Note: the PDK is modified. The flow below ran on ASAP7 with modified .lib files, in which the cells' delays, pin capacitances and power were randomly rescaled. The results are therefore not those of the original ASAP7. The other PDK files (.lef, .gds, wire RC) are unchanged.

## config.mk

```make
export PLATFORM = asap7
export DESIGN_NAME = ram_nr1w_wr_arbiter
export DESIGN_NICKNAME = d
export VERILOG_FILES = /design/src/rtl/ram_nr1w_wr_arbiter.sv
export SDC_FILE = /design/constraint.sdc
export NUM_CORES = 1
export LEC_CHECK = 0
export BC_NLDM_LIB_FILES = /design/modified/asap7sc7p5t_AO_RVT_FF_nldm_211120.lib /design/modified/asap7sc7p5t_INVBUF_RVT_FF_nldm_220122.lib /design/modified/asap7sc7p5t_OA_RVT_FF_nldm_211120.lib /design/modified/asap7sc7p5t_SIMPLE_RVT_FF_nldm_211120.lib /design/modified/asap7sc7p5t_SEQ_RVT_FF_nldm_220123.lib
export BUFFER_PORTS_ARGS = -buffer_cell BUFx2_ASAP7_75t_R
export CELL_PAD_IN_SITES_DETAIL_PLACEMENT = 1
export CELL_PAD_IN_SITES_GLOBAL_PLACEMENT = 2
export CORE_MARGIN = 2
export CORE_UTILIZATION = 25
export CORNER = BC
export CTS_CLUSTER_DIAMETER = 5
export DETAILED_ROUTE_END_ITERATION = 12
export MAX_ROUTING_LAYER = M5
export PLACE_DENSITY = 0.86
export SYNTH_ARGS = -nofsm -noshare
export SYNTH_HDL_FRONTEND = slang
export SYNTH_SLANG_ARGS = --single-unit
```

## constraint.sdc

```tcl
# times in ps, capacitances in fF
create_clock -name clk -period 220 [get_ports clk]
set_clock_uncertainty 15 [all_clocks]
set_input_delay 0 -clock clk [delete_from_list [all_inputs] [get_ports clk]]
set_output_delay 0 -clock clk [all_outputs]
set_load 1 [all_outputs]
```

## src/rtl/ram_nr1w_wr_arbiter.sv

```systemverilog
// Round-robin arbiter sharing the single write port of an N-read/1-write LUTRAM.
// Define RAM_NR1W_WR_ARB_INIT_EN to add the INIT_VAL sweep after reset or clr.
module ram_nr1w_wr_arbiter #(
    parameter int                WIDTH    = 32,
    parameter int                DEPTH    = 512,
    parameter int                REQ_NB   = 4,
    parameter logic [WIDTH-1:0]  INIT_VAL = '0,
    localparam int               ADD_W    = (DEPTH > 1) ? $clog2(DEPTH) : 1
) (
    input  logic                              clk,
    input  logic                              s_rst_n,
    input  logic                              clr,
    input  logic [REQ_NB-1:0]                 req_vld,
    output logic [REQ_NB-1:0]                 req_rdy,
    input  logic [REQ_NB-1:0][ADD_W-1:0]      req_add,
    input  logic [REQ_NB-1:0][WIDTH-1:0]      req_data,
    output logic                              ram_wr_en,
    output logic [ADD_W-1:0]                  ram_wr_add,
    output logic [WIDTH-1:0]                  ram_wr_data,
    output logic                              init_done,
    output logic                              busy
);

    localparam int PTR_W = (REQ_NB > 1) ? $clog2(REQ_NB) : 1;

    typedef struct packed {
        logic [ADD_W-1:0] add;
        logic [WIDTH-1:0] data;
    } wr_req_t;

    logic [PTR_W-1:0] rr_ptr;
    logic [PTR_W-1:0] cand;
    logic [PTR_W-1:0] gnt_idx;
    logic             gnt_vld;
    logic             arb_en;
    logic             hs;
    logic             sweep_wr;
    logic [ADD_W-1:0] sweep_add;
    wr_req_t          wr_q;

`ifdef RAM_NR1W_WR_ARB_INIT_EN
    typedef enum logic {
        ST_INIT = 1'b0,
        ST_ARB  = 1'b1
    } state_t;

    state_t           state;
    state_t           state_nxt;
    logic [ADD_W-1:0] sweep_cnt;
    logic             sweep_last;

    assign sweep_last = (sweep_cnt == ADD_W'(DEPTH - 1));

    always_ff @(posedge clk or negedge s_rst_n) begin
        if (!s_rst_n) state <= ST_INIT;
        else          state <= state_nxt;
    end

    always_comb begin
        state_nxt = state;
        if (state == ST_INIT) begin
            if (sweep_last) state_nxt = ST_ARB;
        end else begin
            if (clr) state_nxt = ST_INIT;
        end
    end

    // clr wins over arbitration so no grant is lost across the restart
    always_comb begin
        busy      = (state == ST_INIT);
        init_done = (state == ST_ARB);
        arb_en    = (state == ST_ARB) && !clr;
        sweep_wr  = (state == ST_INIT);
        sweep_add = sweep_cnt;
    end

    // Counter parks at 0 outside INIT, so any entry into INIT starts at address 0
    always_ff @(posedge clk or negedge s_rst_n) begin
        if (!s_rst_n)                          sweep_cnt <= '0;
        else if (state == ST_INIT && !sweep_last) sweep_cnt <= sweep_cnt + ADD_W'(1);
        else                                   sweep_cnt <= '0;
    end
`else
    logic unused_clr;

    assign unused_clr = clr;
    assign busy       = 1'b0;
    assign init_done  = 1'b1;
    assign arb_en     = 1'b1;
    assign sweep_wr   = 1'b0;
    assign sweep_add  = '0;
`endif

    // Scan from farthest to nearest so the nearest valid index after rr_ptr wins
    always_comb begin
        gnt_vld = 1'b0;
        gnt_idx = '0;
        cand    = '0;
        for (int k = REQ_NB; k >= 1; k--) begin
            cand = PTR_W'((int'(rr_ptr) + k) % REQ_NB);
            if (req_vld[cand]) begin
                gnt_vld = 1'b1;
                gnt_idx = cand;
            end
        end
    end

    assign hs = arb_en && gnt_vld;

    always_comb begin
        req_rdy = '0;
        if (hs) req_rdy[gnt_idx] = 1'b1;
    end

    always_ff @(posedge clk or negedge s_rst_n) begin
        if (!s_rst_n) begin
            ram_wr_en <= 1'b0;
            wr_q      <= '0;
            rr_ptr    <= PTR_W'(REQ_NB - 1);
        end else if (sweep_wr) begin
            ram_wr_en <= 1'b1;
            wr_q.add  <= sweep_add;
            wr_q.data <= INIT_VAL;
        end else begin
            ram_wr_en <= hs;
            if (hs) begin
                wr_q.add  <= req_add[gnt_idx];
                wr_q.data <= req_data[gnt_idx];
                rr_ptr    <= gnt_idx;
            end
        end
    end

    assign ram_wr_add  = wr_q.add;
    assign ram_wr_data = wr_q.data;

endmodule

```

## asap7_excerpts/config.mk

```make
# From asap7/config.mk (excerpt)
# The design's config.mk overrides what is set with ?=.
export DONT_USE_CELLS          = *x1p*_ASAP7* *xp*_ASAP7*
export DONT_USE_CELLS          += SDF* ICG*
export IO_PLACER_H             ?= M4
export IO_PLACER_V             ?= M5
export MIN_ROUTING_LAYER       ?= M2
export MIN_CLK_ROUTING_LAYER   ?= M4
export MAX_ROUTING_LAYER       ?= M7
```

## asap7_excerpts/tech.lef

```lef
# From asap7/lef/asap7_tech_1x_201209.lef (excerpt)
LAYER M1
  TYPE ROUTING ;
  DIRECTION VERTICAL ;
  PITCH 0.036 ;
  WIDTH 0.018 ;
END M1
LAYER M2
  TYPE ROUTING ;
  DIRECTION HORIZONTAL ;
  WIDTH 0.018 ;
  PITCH 0.045 0.036 ;
END M2
LAYER M3
  TYPE ROUTING ;
  DIRECTION VERTICAL ;
  PITCH 0.036 ;
  WIDTH 0.018 ;
END M3
LAYER M4
  TYPE ROUTING ;
  DIRECTION HORIZONTAL ;
  PITCH 0.048 ;
  WIDTH 0.024 ;
END M4
LAYER M5
  TYPE ROUTING ;
  DIRECTION VERTICAL ;
  PITCH 0.048 ;
  WIDTH 0.024 ;
END M5
LAYER M6
  TYPE ROUTING ;
  DIRECTION HORIZONTAL ;
  PITCH 0.064 ;
  WIDTH 0.032 ;
END M6
LAYER M7
  TYPE ROUTING ;
  DIRECTION VERTICAL ;
  PITCH 0.064 ;
  WIDTH 0.032 ;
  TYPE ROUTING ;
  DIRECTION VERTICAL ;
END M7
# From asap7/lef/asap7sc7p5t_28_R_1x_220121a.lef (excerpt)
SITE asap7sc7p5t
  CLASS CORE ;
  SIZE 0.054 BY 0.270 ;
END asap7sc7p5t
```

## asap7_excerpts/setRC.tcl

```tcl
# From asap7/setRC.tcl (excerpt)
# Resistance in kohm and capacitance in fF, per um of wire. Final timing uses extracted values instead.
set_layer_rc -layer M2 -resistance 4.62311E-02 -capacitance 1.84542E-01
set_layer_rc -layer M3 -resistance 3.63251E-02 -capacitance 1.53955E-01
set_layer_rc -layer M4 -resistance 2.03083E-02 -capacitance 1.89434E-01
set_layer_rc -layer M5 -resistance 1.93005E-02 -capacitance 1.71593E-01
set_layer_rc -layer M6 -resistance 1.18619E-02 -capacitance 1.76146E-01
set_layer_rc -layer M7 -resistance 1.25311E-02 -capacitance 1.47030E-01
set_wire_rc -signal -resistance 3.23151E-02 -capacitance 1.73323E-01
set_wire_rc -clock -resistance 5.13971E-02 -capacitance 1.44549E-01
```

## asap7_excerpts/modified/cells.lib

```liberty
/* Modified .lib (not the original ASAP7 values) */
/* An excerpt, not the whole library; the values are the modified ones that the flow read. It holds,
   for a selection of cell families, the type with the most total area after synthesis of run 1.
   Some cells of the worst setup path after synthesis of run 1 are included. Some of that path's
   arcs have their delay table, with only the index points near the path's slews and loads. Where
   several tables fit an arc's edges, the slowest sets its delay; tables that set no delay on this
   path are left out. Further tables are examples, with their first few index points only. Units and
   nominal conditions, the same in each file, are given once. Everything else is left out. */
/* /design/modified/asap7sc7p5t_AO_RVT_FF_nldm_211120.lib (modified) */
library (asap7sc7p5t_AO_RVT_FF_nldm_211120) {
  delay_model : table_lookup;
  capacitive_load_unit (1,ff);
  leakage_power_unit : "1pW";
  time_unit : "1ps";
  voltage_unit : "1V";
  input_threshold_pct_fall : 50;
  input_threshold_pct_rise : 50;
  nom_voltage : 0.77;
  output_threshold_pct_fall : 50;
  output_threshold_pct_rise : 50;
  slew_lower_threshold_pct_fall : 10;
  slew_lower_threshold_pct_rise : 10;
  slew_upper_threshold_pct_fall : 90;
  slew_upper_threshold_pct_rise : 90;
  lu_table_template (delay_template_7x7_x1) {
    variable_1 : input_net_transition;
    variable_2 : total_output_net_capacitance;
  }
  power_lut_template (power_template_7x7_x1) {
    variable_1 : input_transition_time;
    variable_2 : total_output_net_capacitance;
  }
  cell (AO221x1_ASAP7_75t_R) {
    area : 0.1458;
    pin (Y) {
      direction : output;
      function : "(A1 * A2) + (B1 * B2) + (C)";
      timing () {
        related_pin : "A2";
        timing_sense : positive_unate;
        timing_type : combinational;
        when : "(A1 * !B1 * !B2 * !C)";
        cell_rise (delay_template_7x7_x1) {
          index_1 ("5, 10");
          index_2 ("0.72, 1.44, 2.88");
          values ( \
            "16.1836, 18.2888, 21.8812", \
            "16.9689, 19.0705, 22.6692" \
          );
        }
      }
    }
    pin (A1) {
      direction : input;
      capacitance : 0.445738;
    }
    pin (A2) {
      direction : input;
      capacitance : 0.41668;
    }
    pin (B1) {
      direction : input;
      capacitance : 0.48487;
    }
    pin (B2) {
      direction : input;
      capacitance : 0.456948;
    }
    pin (C) {
      direction : input;
      capacitance : 0.45425;
    }
  }
  cell (AO32x1_ASAP7_75t_R) {
    area : 0.11664;
    leakage_power () {
      value : 68.0814;
    }
    pin (Y) {
      direction : output;
      function : "(A1 * A2 * A3) + (B1 * B2)";
      internal_power () {
        related_pin : "B2";
        when : "(!A1 * !A2 * !A3 * B1)";
        rise_power (power_template_7x7_x1) {
          index_1 ("5, 10, 20");
          index_2 ("0.72, 1.44, 2.88");
          values ( \
            "0.199094, 0.206337, 0.214556", \
            "0.193429, 0.200165, 0.208322", \
            "0.187887, 0.190343, 0.199615" \
          );
        }
      }
    }
    pin (A1) {
      direction : input;
      capacitance : 0.472543;
    }
    pin (A2) {
      direction : input;
      capacitance : 0.399276;
    }
    pin (A3) {
      direction : input;
      capacitance : 0.439831;
    }
    pin (B1) {
      direction : input;
      capacitance : 0.413023;
    }
    pin (B2) {
      direction : input;
      capacitance : 0.376626;
    }
  }
}
/* /design/modified/asap7sc7p5t_INVBUF_RVT_FF_nldm_220122.lib (modified) */
library (asap7sc7p5t_INVBUF_RVT_FF_nldm_211120) {
  lu_table_template (delay_template_7x7_x1) {
    variable_1 : input_net_transition;
    variable_2 : total_output_net_capacitance;
  }
  cell (BUFx2_ASAP7_75t_R) {
    area : 0.0729;
    leakage_power () {
      value : 133.947;
    }
    pin (Y) {
      direction : output;
      function : "A";
    }
    pin (A) {
      direction : input;
      capacitance : 0.634746;
    }
  }
  cell (BUFx3_ASAP7_75t_R) {
    area : 0.08748;
    pin (Y) {
      direction : output;
      function : "A";
      timing () {
        related_pin : "A";
        timing_sense : positive_unate;
        timing_type : combinational;
        cell_rise (delay_template_7x7_x1) {
          index_1 ("20, 40");
          index_2 ("1.44, 2.88, 5.76, 11.52");
          values ( \
            "12.9769, 14.3459, 16.7234, 21.04", \
            "15.9055, 17.3254, 19.7296, 24.1219" \
          );
        }
      }
    }
    pin (A) {
      direction : input;
      capacitance : 0.762864;
    }
  }
  cell (INVx1_ASAP7_75t_R) {
    area : 0.04374;
    leakage_power () {
      value : 29.6807;
    }
    pin (Y) {
      direction : output;
      function : "!A";
      timing () {
        related_pin : "A";
        timing_sense : negative_unate;
        timing_type : combinational;
        cell_rise (delay_template_7x7_x1) {
          index_1 ("5, 10, 20");
          index_2 ("0.72, 1.44");
          values ( \
            "4.37585, 6.03971", \
            "5.62111, 7.45655", \
            "7.38339, 9.82141" \
          );
        }
      }
    }
    pin (A) {
      direction : input;
      capacitance : 0.533298;
    }
  }
}
/* /design/modified/asap7sc7p5t_OA_RVT_FF_nldm_211120.lib (modified) */
library (asap7sc7p5t_OA_RVT_FF_nldm_211120) {
  lu_table_template (delay_template_7x7_x1) {
    variable_1 : input_net_transition;
    variable_2 : total_output_net_capacitance;
  }
  power_lut_template (power_template_7x7_x1) {
    variable_1 : input_transition_time;
    variable_2 : total_output_net_capacitance;
  }
  cell (OA211x2_ASAP7_75t_R) {
    area : 0.11664;
    pin (Y) {
      direction : output;
      function : "(A1 * B * C) + (A2 * B * C)";
      timing () {
        related_pin : "A1";
        timing_sense : positive_unate;
        timing_type : combinational;
        cell_rise (delay_template_7x7_x1) {
          index_1 ("5, 10");
          index_2 ("2.88, 5.76, 11.52");
          values ( \
            "22.6884, 27.5478, 36.0362", \
            "24.0389, 28.9216, 37.4129" \
          );
        }
      }
    }
    pin (A1) {
      direction : input;
      capacitance : 0.514108;
    }
    pin (A2) {
      direction : input;
      capacitance : 0.541898;
    }
    pin (B) {
      direction : input;
      capacitance : 0.415166;
    }
    pin (C) {
      direction : input;
      capacitance : 0.424898;
    }
  }
  cell (OA22x2_ASAP7_75t_R) {
    area : 0.1458;
    leakage_power () {
      value : 110.566;
    }
    pin (Y) {
      direction : output;
      function : "(A1 * B1) + (A1 * B2) + (A2 * B1) + (A2 * B2)";
      internal_power () {
        related_pin : "B2";
        when : "(!A1 * A2 * !B1)";
        rise_power (power_template_7x7_x1) {
          index_1 ("5, 10, 20");
          index_2 ("1.44, 2.88");
          values ( \
            "0.218163, 0.227739", \
            "0.212328, 0.221526", \
            "0.207232, 0.211846" \
          );
        }
      }
    }
    pin (A1) {
      direction : input;
      capacitance : 0.580273;
    }
    pin (A2) {
      direction : input;
      capacitance : 0.617111;
    }
    pin (B1) {
      direction : input;
      capacitance : 0.535043;
    }
    pin (B2) {
      direction : input;
      capacitance : 0.587296;
    }
  }
}
/* /design/modified/asap7sc7p5t_SIMPLE_RVT_FF_nldm_211120.lib (modified) */
library (asap7sc7p5t_SIMPLE_RVT_FF_nldm_250407) {
  lu_table_template (delay_template_7x7) {
    variable_1 : input_net_transition;
    variable_2 : total_output_net_capacitance;
  }
  cell (AND2x2_ASAP7_75t_R) {
    area : 0.08748;
    cell_leakage_power : 97.7868;
    leakage_power () {
      value : 97.7868;
    }
    pin (Y) {
      direction : output;
      function : "(A * B)";
      timing () {
        related_pin : "B";
        timing_sense : positive_unate;
        timing_type : combinational;
        cell_rise (delay_template_7x7) {
          index_1 ("5, 10");
          index_2 ("1.44, 2.88");
          values ( \
            "21.9744, 25.7666", \
            "24.1712, 27.9469" \
          );
        }
      }
    }
    pin (A) {
      direction : input;
      capacitance : 0.441111;
    }
    pin (B) {
      direction : input;
      capacitance : 0.450069;
    }
  }
  cell (NAND2x1_ASAP7_75t_R) {
    area : 0.08748;
    cell_leakage_power : 106.613;
    leakage_power () {
      value : 106.613;
    }
    pin (Y) {
      direction : output;
      function : "(!A) + (!B)";
      timing () {
        related_pin : "A";
        timing_sense : negative_unate;
        timing_type : combinational;
        cell_rise (delay_template_7x7) {
          index_1 ("5, 10");
          index_2 ("0.72, 1.44");
          values ( \
            "6.2815, 7.90333", \
            "7.60912, 9.24064" \
          );
        }
      }
    }
    pin (A) {
      direction : input;
      capacitance : 0.873974;
    }
    pin (B) {
      direction : input;
      capacitance : 0.875246;
    }
  }
  cell (NOR2x2_ASAP7_75t_R) {
    area : 0.1458;
    cell_leakage_power : 128.448;
    leakage_power () {
      value : 128.448;
    }
    pin (Y) {
      direction : output;
      function : "(!A * !B)";
      timing () {
        related_pin : "A";
        timing_sense : negative_unate;
        timing_type : combinational;
        cell_rise (delay_template_7x7) {
          index_1 ("5, 10, 20");
          index_2 ("1.44, 2.88, 5.76");
          values ( \
            "8.60542, 11.035, 15.7789", \
            "10.1197, 12.6338, 17.4065", \
            "12.075, 15.0823, 20.3791" \
          );
        }
      }
    }
    pin (A) {
      direction : input;
      capacitance : 2.21373;
    }
    pin (B) {
      direction : input;
      capacitance : 2.33791;
    }
  }
  cell (OR2x2_ASAP7_75t_R) {
    area : 0.08748;
    cell_leakage_power : 117.479;
    leakage_power () {
      value : 117.479;
    }
    pin (Y) {
      direction : output;
      function : "(A) + (B)";
      timing () {
        related_pin : "A";
        timing_sense : positive_unate;
        timing_type : combinational;
        cell_rise (delay_template_7x7) {
          index_1 ("5, 10");
          index_2 ("1.44, 2.88, 5.76");
          values ( \
            "11.427, 13.3112, 16.6329", \
            "12.6755, 14.5549, 17.8827" \
          );
        }
      }
    }
    pin (A) {
      direction : input;
      capacitance : 0.62579;
    }
    pin (B) {
      direction : input;
      capacitance : 0.623526;
    }
  }
  cell (TIEHIx1_ASAP7_75t_R) {
    area : 0.04374;
    cell_leakage_power : 1.17619;
    leakage_power () {
      value : 1.17619;
    }
    pin (H) {
      direction : output;
      function : "1";
    }
  }
}
/* /design/modified/asap7sc7p5t_SEQ_RVT_FF_nldm_220123.lib (modified) */
library (asap7sc7p5t_SEQ_RVT_FF_nldm_220123) {
  lu_table_template (delay_template_7x7) {
    variable_1 : input_net_transition;
    variable_2 : total_output_net_capacitance;
  }
  power_lut_template (passive_power_template_7x1) {
    variable_1 : input_transition_time;
  }
  cell (DFFASRHQNx1_ASAP7_75t_R) {
    area : 0.37908;
    leakage_power () {
      value : 204.018;
    }
    pin (QN) {
      direction : output;
      function : "IQN";
      timing () {
        related_pin : "CLK";
        timing_sense : non_unate;
        timing_type : rising_edge;
        cell_fall (delay_template_7x7) {
          index_1 ("5, 10");
          index_2 ("1.44, 2.88");
          values ( \
            "46.9112, 54.2377", \
            "48.6944, 56.0216" \
          );
        }
      }
    }
    pin (CLK) {
      direction : input;
      capacitance : 0.49812;
      internal_power () {
        when : "(!D * !RESETN * !SETN * !QN)";
        rise_power (passive_power_template_7x1) {
          index_1 ("5, 10, 20");
          values ( \
            "0.6021, 0.593388, 0.58495" \
          );
        }
      }
    }
    pin (D) {
      direction : input;
      capacitance : 0.617195;
    }
    pin (RESETN) {
      direction : input;
      capacitance : 0.79488;
    }
    pin (SETN) {
      direction : input;
      capacitance : 1.15282;
    }
    ff (IQN,IQNN) {
      clear : "!SETN";
      clocked_on : "CLK";
      next_state : "!D";
      preset : "!RESETN";
    }
  }
}
```

The following results are with the modified .lib, not the original.
* Use of the excerpt's cells after synthesis of run 1 *
cells by type
  cell type         number  total area (um2)
  DFFASRHQNx1       44      16.680
  OA22x2            41      5.978
  AO32x1            43      5.016
  AO221x1           33      4.811
  INVx1             48      2.100
  BUFx2             23      1.677
  BUFx3             6       0.525
  AND2x2            3       0.262
  NOR2x2            1       0.146
  OA211x2           1       0.117
  NAND2x1           1       0.087
  OR2x2             1       0.087
  TIEHIx1           1       0.044
  other types (10)  29      3.645
  all cells         275     41.174

* Slew, load and delay along the worst setup path after synthesis of run 1 *
Ideal clock, no wire load.

start of the path
  path kind = register to register
  launch clock arrival = 0.0 ps

arc by arc
  cell type    timing arc  edge in and out  input slew (ps)  fanout  output load (fF)  arc delay (ps)
  DFFASRHQNx1  CLK->QN     rise->fall       0.0              1       1.46              45.2
  BUFx6f       A->Y        fall->fall       22.2             10      6.10              15.4
  NAND2x1      A->Y        fall->rise       7.4              2       0.95              7.4
  AND2x2       B->Y        rise->rise       9.0              1       0.51              21.3
  OA211x2      A1->Y       rise->rise       9.7              6       5.29              28.0
  BUFx3        A->Y        rise->rise       21.9             10      4.14              15.7
  AO221x1      A2->Y       rise->rise       9.7              1       0.59              16.5
  OA22x2       B2->Y       rise->rise       7.4              1       0.62              15.7

end of the path
  arrival = 165.3 ps
  required time = 188.0 ps
  setup slack = 22.7 ps

The following results are with the modified .lib, not the original.
==> run summary, run 1 <==
The total length of routed M4 wires came out at 332 um. The share of synthesized registers carrying an async set or reset came out at 100.0%. The area share of the leading cell type in the synthesized netlist is 40.51%. The critical path contains buffers and inverters numbering 4 combined. The critical path crosses 8 cells after its start point. The clock transition at the registers of the reported paths came out at about 16 ps. The average wire per cell in the routed design came out at approximately 2.8 um. The final non-filler cell area is a little over 80 um2. The maximum achievable frequency came out at ~4600 MHz.

The register-to-register path setup slack came out at 2 ps. For this design the static power due to leakage is 50.89 nW. The detailed-placement wirelength estimate is 1410 um. Setup violations remaining at the end of the flow were counted as 0. The number of nets in the finished design is 974. Summing all placed instances gives a cell area of 60.10 um2. The launching instance or port of the critical path is rr_ptr[0]. The number of H-tree levels is 2. The final-report hold violation count came out at 41. Counting tap cells, the placed design contains a total of just over 600 instances. Buffers placed on the I/O ports in this run total 215. The area of the core is ~160 um2.

At the end of routability-driven placement, the weighted congestion stood at 0.6402. The capture point of the critical path is ram_wr_data[1]. The final standard cell utilization of the core came out at 51.46%. In this run the worst hold path is classified as in -> reg.

Pin placement for this block handled 219 I/O pins. The number of storage elements in the synthesis netlist came out at 44. The count of pins over their slew limit came out at 0. The netlist area before placement is roughly 41 um2. The clock period minus final worst setup slack is 217.7 ps.

The required time at the worst-slack endpoint came out at 226 ps. After synthesis, the most frequently instantiated cells are INVx1_ASAP7_75t_R (48), DFFASRHQNx1_ASAP7_75t_R (44), AO32x1_ASAP7_75t_R (43), OA22x2_ASAP7_75t_R (41), AO221x1_ASAP7_75t_R (33). Among all flip-flop cells after synthesis, the most frequent one is DFFASRHQNx1_ASAP7_75t_R. The later-pin clock latency in the skew report is around 36 ps.

The worst setup slack after layout is roughly 2.3 ps. The library cell occupying the most area in the post-synthesis netlist is DFFASRHQNx1_ASAP7_75t_R. In the post-synthesis netlist, the biggest area contributors are DFFASRHQNx1_ASAP7_75t_R (41%), OA22x2_ASAP7_75t_R (15%), AO32x1_ASAP7_75t_R (12%). The number of diodes is 0. The number of cells in the finished layout apart from fillers came out at 896.

The checks that failed: negative hold slack. For this design the ratio of total power to cell area is 28350 mW/mm2. The vias per cell is about 6.6. The maximum root-to-sink buffer count is 2. The number of optimization iterations in the first detailed-route pass is 4. The starting density of the core came out at 26.01%. The peak supply drop came out at 5141 uV.

On the worst path, the slowest cell contributes a delay of ~53 ps. The via count of the first global-routing pass was 5019. The fraction of the yosys area taken by sequential cells came out at 40.51%. The worst setup path is captured at a register. The worst reg-to-reg path cell count is 8.

The starting DRC count in detailed routing is 187. The number of different library cells in the post-synthesis netlist came out at 23. STA classifies the critical path startpoint as a register.

The tree is rooted in a BUFx4_ASAP7_75t_R. The die covers ~280 um2. In the final routing, the length of wire on M2 measures 749 um.

The cell type of the slowest stage on the worst timing path is DFFASRHQNx1_ASAP7_75t_R. Global routing used 10.56% of the available tracks across all layers. Yosys instantiated no cell more often than INVx1_ASAP7_75t_R. The post-placement worst setup slack came out at 10.60 ps. After synthesis, the mean cell area works out to about 0.15 um2. The pin count of the biggest net entering global routing came out at 43. On the critical path the largest part of the delay comes from compound AO/OA/AOI/OAI gates. The layout cell share with drive strength beyond 1 came out at 71.89%. In this run the worst path has a maximum fanout of 22. The wire length of the first global-routing pass came out at 2861 um. The width of the die is about 17 um. The endpoint of the worst-slack reg-to-reg timing path is ram_wr_data[1]. For this run, the number of Yosys warnings is 1. The worst setup path is of the reg -> reg kind. Counting every sink on the clock net gives 44. The number of nets with antenna violations after detailed routing is 0. Global routing finished with a remaining overflow of 0. TritonCTS built the clock tree. The worst slew margin relative to its limit is 77.20%. The run finished, with violations left.

The number of instances in the synthesized netlist came out at 275. The synthesis-to-finish area growth came out at 97.80%. The minimum hold slack came out at -26.17 ps. The worst register-to-register path begins at rr_ptr[0]. The final critical path takes up 98.97% of the cycle. The total of max-cap violations is 0. At the pin with the least slew margin, the transition time is 72.96 ps. Buffers inserted during clock tree synthesis total 5. Summed over all nets, wire length on M3 after detailed routing comes to 1215 um. Traced cell by cell, the critical path runs through BUFx3 > BUFx3 > OAI21x1 > AO32x1 > BUFx3 > AO32x1 > BUFx2 > OA22x2. The endpoint arrival time on the critical path is 224 ps. Among the stages of the critical path, the cell type that occurs most often is BUFx3_ASAP7_75t_R. The die height came out at 16.83 um.

The sum of routed wire length over all layers is 2504 um. The remaining design rule violation count came out at 0. The site row count is 46.

Summing over every cut layer, the via total after detailed routing is 5936.
==> cell usage in the layout (no fill, tap or decap) <==
cell / synthesis / routed
AND2x2_ASAP7_75t_R: 3 / 1
AND2x4_ASAP7_75t_R: 0 / 2
AND3x1_ASAP7_75t_R: 1 / 1
AND3x4_ASAP7_75t_R: 1 / 1
AO21x1_ASAP7_75t_R: 6 / 6
AO221x1_ASAP7_75t_R: 33 / 33
AO221x2_ASAP7_75t_R: 10 / 10
AO32x1_ASAP7_75t_R: 43 / 43
AOI21x1_ASAP7_75t_R: 1 / 1
BUFx2_ASAP7_75t_R: 23 / 492
BUFx3_ASAP7_75t_R: 6 / 14
BUFx4_ASAP7_75t_R: 0 / 5
BUFx6f_ASAP7_75t_R: 4 / 4
DFFASRHQNx1_ASAP7_75t_R: 44 / 44
INVx1_ASAP7_75t_R: 48 / 50
INVx2_ASAP7_75t_R: 1 / 2
NAND2x1_ASAP7_75t_R: 1 / 1
NOR2x2_ASAP7_75t_R: 1 / 1
OA211x2_ASAP7_75t_R: 1 / 1
OA21x2_ASAP7_75t_R: 3 / 3
OA22x2_ASAP7_75t_R: 41 / 41
OAI21x1_ASAP7_75t_R: 1 / 1
OR2x2_ASAP7_75t_R: 1 / 1
TIEHIx1_ASAP7_75t_R: 1 / 45
TIELOx1_ASAP7_75t_R: 1 / 1
==> registers in the layout, summed over array words and instances (netlist names) <==
| signal | count |
|---|---|
| ram_wr_data | 32 |
| ram_wr_add | 9 |
| rr_ptr | 2 |
| ram_wr_en | 1 |
==> worst min-delay path by stage <==
stage	slack, ps	startpoint	to	cells after the start
detailed placement	-7	s_rst_n	ram_wr_data[1]	1
floorplan	-45	s_rst_n	rr_ptr[0]	0
global route	-28	req_data[87]	ram_wr_data[23]	3
finish	-26	req_data[66]	ram_wr_data[2]	3
CTS	-28	req_data[94]	ram_wr_data[30]	3
global placement	-6	s_rst_n	ram_wr_data[2]	1
==> worst reg2reg max path, stage by stage, from the launching register on <==
cell and delay (ps):
DFFASRHQNx1_ASAP7_75t_R 53, BUFx3_ASAP7_75t_R 15, BUFx3_ASAP7_75t_R 13, OAI21x1_ASAP7_75t_R 10
AO32x1_ASAP7_75t_R 21, BUFx3_ASAP7_75t_R 21, AO32x1_ASAP7_75t_R 28, BUFx2_ASAP7_75t_R 11
OA22x2_ASAP7_75t_R 16
==> power breakdown <==
group	total (mW)	switching, mW	internal, mW
logic	1.25	0.492	0.760
clock network	0.165	0.100	0.0644
registers	0.892	0.0375	0.855
total	2.31	0.629	1.68
==> cells by family after synthesis <==
kind of cell / after synthesis / share of synthesized area (%)
other: 2 / 0.2125
flip-flops: 44 / 40.51
AO/OA/AOI/OAI: 139 / 45.15
buffers and inverters: 82 / 12.00
AND/OR/NAND/NOR: 8 / 2.125
==> per-layer routing <==
metal,GRT usage (%),vias to the layer above,share of wire (%)
M4,5.140,137,13
M3,15.09,524,49
M7,-,-,0
M6,-,0,0
M1,-,2105,-
M5,4.032,0,8.3
M2,15.77,3170,30
==> cell type report <==
type | count | area, um2
fill | 1257 | 76.84
timing repair buffer | 510 | 37.67
multi-input combinational | 147 | 19.58
sequential | 44 | 16.68
tap | 92 | 2.683
inverter | 49 | 2.158
tie | 46 | 2.012
clock buffer | 5 | 0.5103
clock inverter | 3 | 0.1458
==> stage by stage <==
stage / TNS (ps) / power, mW
after CTS: 0 / 2.169
after global routing: -2.029 / 2.371
after floorplan: 0 / 1.588
final: 0 / 2.309
after detailed placement: 0 / 1.890
after global placement: 0 / 1.879
==> timing repair <==
| item | CTS | global route |
|---|---|---|
| cloned | 0 | 1 |
| pin swaps | 0 | 1 |
| setup endpoints to repair | 2 | 2 |
| hold buffers | 125 | 151 |
| setup buffers | 3 | 0 |
| resized for setup | 3 | 5 |
| endpoints found under the hold margin | 87 | 43 |
(Power assumes the default switching activity.)
==> inputs of run 2 (changes only) <==
--- a/config.mk
+++ b/config.mk
@@ -6,4 +6,5 @@
 export NUM_CORES = 1
 export LEC_CHECK = 0
+export ABC_AREA = 1
 export BC_NLDM_LIB_FILES = /design/modified/asap7sc7p5t_AO_RVT_FF_nldm_211120.lib /design/modified/asap7sc7p5t_INVBUF_RVT_FF_nldm_220122.lib /design/modified/asap7sc7p5t_OA_RVT_FF_nldm_211120.lib /design/modified/asap7sc7p5t_SIMPLE_RVT_FF_nldm_211120.lib /design/modified/asap7sc7p5t_SEQ_RVT_FF_nldm_220123.lib
 export BUFFER_PORTS_ARGS = -buffer_cell BUFx2_ASAP7_75t_R
@@ -11,10 +12,10 @@
 export CELL_PAD_IN_SITES_GLOBAL_PLACEMENT = 2
 export CORE_MARGIN = 2
-export CORE_UTILIZATION = 25
+export CORE_UTILIZATION = 28
 export CORNER = BC
 export CTS_CLUSTER_DIAMETER = 5
 export DETAILED_ROUTE_END_ITERATION = 12
 export MAX_ROUTING_LAYER = M5
-export PLACE_DENSITY = 0.86
+export PLACE_DENSITY = 0.82
 export SYNTH_ARGS = -nofsm -noshare
 export SYNTH_HDL_FRONTEND = slang
--- a/constraint.sdc
+++ b/constraint.sdc
@@ -4,3 +4,3 @@
 set_input_delay 0 -clock clk [delete_from_list [all_inputs] [get_ports clk]]
 set_output_delay 0 -clock clk [all_outputs]
-set_load 1 [all_outputs]
+set_load 0.5 [all_outputs]
The following results are with the modified .lib, not the original.
==> run 2 against run 1 <==
The run ends with negative hold slack, negative setup slack unresolved. Die area up 42%. Wire length up 47%. Area after synthesis up 75%. Sequential cell count unchanged. Register-to-register slack worse by 34 ps. Maximum frequency down 14%. Design area up 69%. Hold slack better by 10 ps. First-iteration DRC count down 37%. Setup slack worse by 34 ps. Non-clock buffer count up 255. Utilization up 3.5 points. Critical path type unchanged. Largest cell class unchanged.
==> run summary, run 2 <==
The register area came out at ~17 um2. The most common cell in the synthesized netlist is NAND2x1_ASAP7_75t_R. The post-placement worst setup slack came out at -8.546 ps. From synthesis to final layout, the design area changed by 90.45%. The flip-flop count of the largest register after layout came out at 32.

Leaving out fill and tap cells, the most frequent cells in the layout are BUFx2_ASAP7_75t_R (664), NAND2x1_ASAP7_75t_R (128), AOI21x1_ASAP7_75t_R (101). The worst register-to-register path begins at rr_ptr[0]. After detailed routing, the M4 layer carries between 200 and 300 um of wire.

Setup repair after global routing could not meet its margin everywhere. The count of pins over their slew limit came out at 0. In this run the worst hold path is classified as in -> reg. The endpoint arrival time on the critical path is 260 ps. The largest fanout on the critical path came out at 9.

The post-synthesis share of cell area spent on xor and xnor gates came out at 0%. The share of synthesized registers carrying an async set or reset came out at 100.0%. The average wire per cell in the routed design came out at around 2.5 um. The depth of the worst hold-timing path is 7.

The worst setup slack after layout is -32.21 ps. The start-to-end type of the worst setup path is reg -> reg. By count the netlist is led by NAND2x1_ASAP7_75t_R (143), AOI21x1_ASAP7_75t_R (101), NAND3x1_ASAP7_75t_R (100), INVx1_ASAP7_75t_R (83), DFFASRHQNx1_ASAP7_75t_R (44).

Clock tree synthesis selected as its root buffer the cell BUFx4_ASAP7_75t_R. For this run, the detailed router's first-pass iteration total came to 4. In the synthesized netlist the dominant register cell turns out to be DFFASRHQNx1_ASAP7_75t_R. The signal on the critical path passes through BUFx3 > INVx5 > BUFx6f > NAND2x2 > AOI21x1 > AOI21x1 > NAND2x1 > NAND2x2 > NAND2x2 > BUFx3 > BUFx12f > BUFx12f > NAND3x1 > AOI21x1 > OAI21x1 > NAND2x1. The vias per cell is 6.037. Of the total synthesized cell area, the portion taken by full adders, half adders and majority gates is 0%. Summing over every cut layer, the via total after detailed routing is roughly 9000.

The number of antenna diodes in the final layout is 0. The maximum root-to-sink buffer count came out at 2. Counting cells, the worst reg-to-reg path comes to 16. The worst setup path is captured at a register.

The clock period minus final worst setup slack came out at about 250 ps. The weighted congestion reported at the end of routability-driven placement is 0.5936. The detailed-placement wirelength estimate came out at about 2000 um. The synthesized-area fraction occupied by ao, oa, aoi and oai cells came out at between 20% and 30%. For hold timing, the worst endpoint is ram_wr_data[0].

During placement, the flow inserted port buffers numbering 215. The fraction of the yosys area taken by sequential cells is between 20 and 25%. After the first detailed-routing iteration, the DRC count stood at 117. The count of endpoints failing setup in the final report came out at 46. In this run the standard cell core region covers 250.3 um2. The detailed router put a total of about 1200 um of wire on M2. The number of H-tree levels is 2. The count of synthesis-stage warnings from yosys came out at 1.

The slew at the pin closest to its max-slew limit came out at 112.7 ps. The highest cell delay on the worst timing path came out at 53 ps. The wire length of the first global-routing pass is between 4000 and 5000 um. The detailed-routed wire length on M3 is 1989 um. The library cell occupying the most area in the post-synthesis netlist is DFFASRHQNx1_ASAP7_75t_R. The starting density of the core came out at 28.86%. For this run the aggregate overflow at the end of global routing stands at 0.

The final-report hold violation count came out at 41. The startpoint of the tightest hold check path is req_data[96]. In the final layout, the share of cells above drive strength 1 is roughly three fifths. The combinational family with the most area after synthesis is simple AND/OR/NAND/NOR gates. The flow ran to the end, but the final reports show violations. The maximum achievable frequency came out at 3965 MHz. The number of nets in the finished design is roughly 1500.

The width of the die came out at 20.06 um. Entering global routing, the biggest net connects 33 pins. For this run, the total global-route usage over all layers was measured as a little over a tenth.

In this run the critical register-to-register path is captured at ram_wr_data[6]. The clock reaches the later pin of the worst-skew pair after 37 ps. The number of storage elements in the synthesis netlist came out at 44. After detailed routing, the number of remaining DRC violations is 0.

The floorplan step set the die height to 20.06 um. The number of different library cells in the post-synthesis netlist came out at 22. After floorplanning, the core was divided into 58 placement rows.

Pin placement for this block handled 219 I/O pins. The number of clock buffers added by TritonCTS is 5. The netlist area before placement came out at 72.24 um2.

In this run the register-to-register setup slack is -32 ps. The die covers 402.5 um2. The checks that failed: negative hold slack, negative setup slack. The total of max-cap violations came out at 0. At the worst endpoint, the required time is 228 ps. The worst slew margin relative to its limit is 64.77%. The via count of the first global-routing pass is 7423. In the post-synthesis netlist, the biggest area contributors are DFFASRHQNx1_ASAP7_75t_R (23%), NAND3x1_ASAP7_75t_R (22%), NAND2x1_ASAP7_75t_R (17%).

The area share of the leading cell type in the synthesized netlist is 23.09%. The number of nets with antenna violations after detailed routing is 0. The post-route fraction of the period consumed by the critical path is 114.6%. The clock transition at the registers of the reported paths came out at 19 ps.

The TritonCTS clock tree is built. Summing all multi-input logic gate instances after layout gives 48.77 um2. After technology mapping, the gate count stands at between 500 and 600.

The fill cell total of the finished layout came out at 1996. Leaving out fill and tap cells, the most frequent cell in the layout is BUFx2_ASAP7_75t_R. Dividing the synthesized area by the synthesized cell count gives between 0.1 and 0.15 um2.

The sum of routed wire length over all layers is 3682 um. For this design, the slowest cell found on the critical path is DFFASRHQNx1_ASAP7_75t_R. STA classifies the critical path startpoint as a register. The minimum hold slack came out at -15.97 ps. The simple-gate share of the synthesized area is 41.01%.

Clock tree synthesis found a total of 44 sinks.
==> run 2: changes by cell type in the layout (fill, tap and decap cells not counted), sizes merged, moves of 35 or more <==
cell,delta
INV,+35
OA22,-41
AO221,-43
NAND2,+146
NAND3,+100
AOI21,+100
AO32,-43
BUF,+256
==> run 2: critical path: cells and delay by family (launching register included) <==
kind,cells,cell delay (ps)
and+or+nand+nor,6,45
AOI/OAI and AO/OA,4,33
buffers and inverters,6,79
DFF,1,53
==> run 2: area by class of cell <==
type	instances	area share, %
flip-flops and latches	44	12.12
clock inverters	1	0.03179
tie cells	46	1.462
well taps	116	2.458
multi-input cells	400	35.45
clock buffers	6	0.5404
inverters	86	2.893
repair buffers	765	45.05
==> run 2: logic make-up (layout without fill, tap and decap cells) <==
kind of cell           after synthesis  count (layout)
other                                2              46
AOI/OAI and AO/OA                  148             148
and+or+nand+nor                    252             252
buffers and inverters              133             858
DFF                                 44              44
==> run 2: worst max path at each step <==
stage,start,end,cells after the start
after floorplan,rr_ptr[1],ram_wr_data[14],16
after CTS,rr_ptr[0],req_rdy[0],13
after global placement,rr_ptr[0],ram_wr_data[28],15
after detailed placement,rr_ptr[0],ram_wr_data[28],15
after global routing,rr_ptr[0],ram_wr_data[15],16
final,rr_ptr[0],ram_wr_data[6],16
==> run 2: metal layers <==
metal	share of wire, %	GRT usage, %	vias up
M5	6.8	3.907	0
M2	31	15.90	4823
M1	-	-	3358
M6	0	-	0
M7	0	-	-
M3	54	15.73	491
M4	7.8	3.892	166
==> run 2: what timing repair did <==
item                       in CTS  in global routing
setup endpoints to repair      45                 47
gates cloned                    5                  0
setup buffers                  18                  0
hold endpoints to repair       85                 41
pin swaps                      16                 10
resized for setup              46                 11
hold buffers                  205                245
==> run 2: stage by stage <==
stage / TNS (ps) / hold slack [ps] / utilization [%] / std cells / cell area [um2]
floorplan: -417.5 / -44.92 / - / 623 / 75.06
detailed placement: -263.2 / -5.536 / 39.40 / 984 / 98.62
CTS: -794.6 / -36.62 / 47.58 / 1219 / 119.1
global placement: -146.4 / -5.792 / 39.40 / 984 / 98.62
finish: -1151 / -15.97 / 54.97 / 1464 / 137.6
global route: -1498 / -16.26 / 54.97 / 1464 / 137.6
Power of run 2 is not shown: default switching activity piles up to over one toggle a cycle in this logic, so the estimate is an artifact.
==> inputs of run 3 (changes only) <==
Settings changed: BUFFER_PORTS_ARGS -buffer_cell BUFx2_ASAP7_75t_R to unset, DONT_BUFFER_PORTS set to 1, PLACE_DENSITY 0.82 to 0.69.
The following results are with the modified .lib, not the original.
==> run 3 against run 2 <==
The run still ends with negative hold slack, negative setup slack unresolved. Die area unchanged. Maximum frequency up 1.8%. Via count down 17%. Cell count is 22% lower.
==> run summary, run 3 (synthesis results as in run 2) <==
The final-report hold violation count came out at 41. The library cell used most frequently in the layout, excluding fill and tap cells, is BUFx2_ASAP7_75t_R. The region available for standard cell placement spans 250.3 um2. The top cell types in the final layout, fill and taps aside, are BUFx2_ASAP7_75t_R (347), NAND2x1_ASAP7_75t_R (126), AOI21x1_ASAP7_75t_R (101). The number of cells in the finished layout apart from fillers is 1138. The sum of routed wire length over all layers is 3155 um. The later-pin clock latency in the skew report is 35 ps.

The maximum root-to-sink buffer count came out at 2. The required time at the worst-slack endpoint came out at approximately 230 ps. In this run the horizontal extent of the chip is roughly 20 um. The overall track demand over capacity in global routing is roughly a tenth. The register area came out at about 17 um2. The wire length of the first global-routing pass came out at between 3000 and 4000 um. The die height is 20.06 um. The endpoint arrival time on the critical path is 253 ps. In this run, CTS created clock tree buffers numbering 5. The post-route fraction of the period consumed by the critical path is 112.6%. The clock transition at the registers of the reported paths came out at 20 ps. The multi-input combinational cells in the finished layout cover a total of 49.13 um2.

The first TritonRoute pass finished after 4 iterations. The total overflow left after global routing is 0. The count of pins over their slew limit came out at 0.

The die covers 402.5 um2. The pin count of the biggest net entering global routing is 42. The average wire per cell in the routed design came out at 2.772 um. For this configuration, the core starts out at a cell density of 28.86%. The tree is rooted in a BUFx4_ASAP7_75t_R. The site row count is 58. The total of max-cap violations came out at 0.

The final standard cell utilization of the core is 45.60%. The vias per cell is 6.419. The H-tree was split into 2 levels.

The flip-flop count of the largest register after layout is 32. The path class of the tightest hold or removal check is in -> reg. The clock period minus final worst setup slack is 247.7 ps. The slew at the pin closest to its max-slew limit came out at 130.0 ps.

The largest fanout on the critical path is 22. The congestion estimate from routability-driven global placement came to 0.5936. The number of I/O port buffers came out at 0.

The count of endpoints failing setup in the final report is 45. The maximum achievable frequency came out at approximately 4000 MHz. The via count of the first global-routing pass is around 6000. The number of antenna diodes in the final layout is 0. TritonCTS built the clock tree.

The number of nets in the finished design is about 1200. The number of nets with antenna violations after detailed routing is 0. Fill cells in the final layout number 1708. The number of clock sinks came out at 44.

The final reports fail on negative hold slack, negative setup slack. Once placement finished, the instance area stood at 80.96 um2. Setup repair after global routing could not meet its margin everywhere.

The cell count after placement is 753. Across all layers, the routed design uses between 7000 and 8000 vias. The number of primary I/O pins is ~220. The final non-filler cell area came out at 114.1 um2. The worst setup slack after layout is -27.68 ps.

The starting DRC count in detailed routing is 132. By startpoint and endpoint, the worst setup path is classified as reg -> reg. After detailed routing, the number of remaining DRC violations is 0. The worst slew margin relative to its limit came out at approximately 60%. The run finished, with violations left. Of the cells placed in the final design, the portion with a size suffix greater than 1 is a little under half. The minimum hold slack came out at -34.34 ps. The element type at the critical path start is a register. The detailed-placement wirelength estimate came out at 1852 um. Compared with the post-synthesis result, the final layout area differs by 57.98%. STA classifies the critical path endpoint as a register.
-- run 3: cell count changes in the layout (fill, tap and decap cells not counted), moves of 2 or more --
cell,previous run,this run
BUFx2_ASAP7_75t_R,664,347
BUFx3_ASAP7_75t_R,46,40
BUFx12f_ASAP7_75t_R,14,17
BUFx6f_ASAP7_75t_R,38,28
NAND2x2_ASAP7_75t_R,19,21
NAND2x1_ASAP7_75t_R,128,126
BUFx10_ASAP7_75t_R,0,2
BUFx4f_ASAP7_75t_R,2,4
-- run 3: per-layer routing --
layer,vias to the layer above,wire (um),part of all wire [%],track usage (%)
M6,0,0,0,-
M2,4024,1009,32,14.90
M7,-,0,0,-
M1,2704,-,-,-
M5,0,177,5.6,2.791
M3,464,1609,51,14.43
M4,113,358,11,4.694
-- run 3: stage by stage --
| step | TNS [ps] | setup slack, ps |
|---|---|---|
| CTS | -927.6 | -25.72 |
| floorplan | -417.5 | -13.77 |
| finish | -1020 | -27.68 |
| global placement | -229.2 | -7.759 |
| detailed placement | -351.8 | -10.82 |
| global route | -1410 | -35.04 |
-- run 3: timing repair --
action | 4_1_cts | 5_1_grt
resized for setup | 42 | 41
cloned | 3 | 5
endpoints found under the hold margin | 86 | 41
pin swaps | 29 | 25
hold buffers | 157 | 190
setup buffers | 16 | 8
setup endpoints to repair | 45 | 47
-- run 3: worst paths after layout --
kind                                  from               to  slack [ps]  cells after the start
max                              rr_ptr[0]  ram_wr_data[13]         -28                     15
min                          req_data[100]   ram_wr_data[4]         -34                      5
max reg2reg                      rr_ptr[0]  ram_wr_data[13]         -28                     15
min reg2reg                ram_wr_data[23]  ram_wr_data[23]          32                      3
max in group asynchronous          s_rst_n    ram_wr_add[5]         113                      9
min in group asynchronous          s_rst_n        rr_ptr[1]           4                      8
-- run 3: critical path, stage by stage (launching register included) --
cell and delay (ps):
DFFASRHQNx1_ASAP7_75t_R 55, BUFx6f_ASAP7_75t_R 16, INVx8_ASAP7_75t_R 6, NAND2x2_ASAP7_75t_R 8
NAND2x2_ASAP7_75t_R 6, NAND2x1_ASAP7_75t_R 10, BUFx3_ASAP7_75t_R 11, NAND2x1_ASAP7_75t_R 5
NAND2x1_ASAP7_75t_R 7, OAI21x1_ASAP7_75t_R 11, BUFx6f_ASAP7_75t_R 13, BUFx3_ASAP7_75t_R 12
BUFx12f_ASAP7_75t_R 12, AOI21x1_ASAP7_75t_R 14, OAI21x1_ASAP7_75t_R 9, NAND2x1_ASAP7_75t_R 8
-- run 3: cell type report --
| class | count | share of cell area (%) |
|---|---|---|
| multi-input cells | 400 | 43.05 |
| repair buffers | 438 | 33.48 |
| flip-flops and latches | 44 | 14.61 |
| inverters | 86 | 3.551 |
| well taps | 116 | 2.964 |
| tie cells | 46 | 1.763 |
| clock buffers | 5 | 0.4471 |
| clock inverters | 3 | 0.1277 |
Power of run 3 is left out for the same reason.
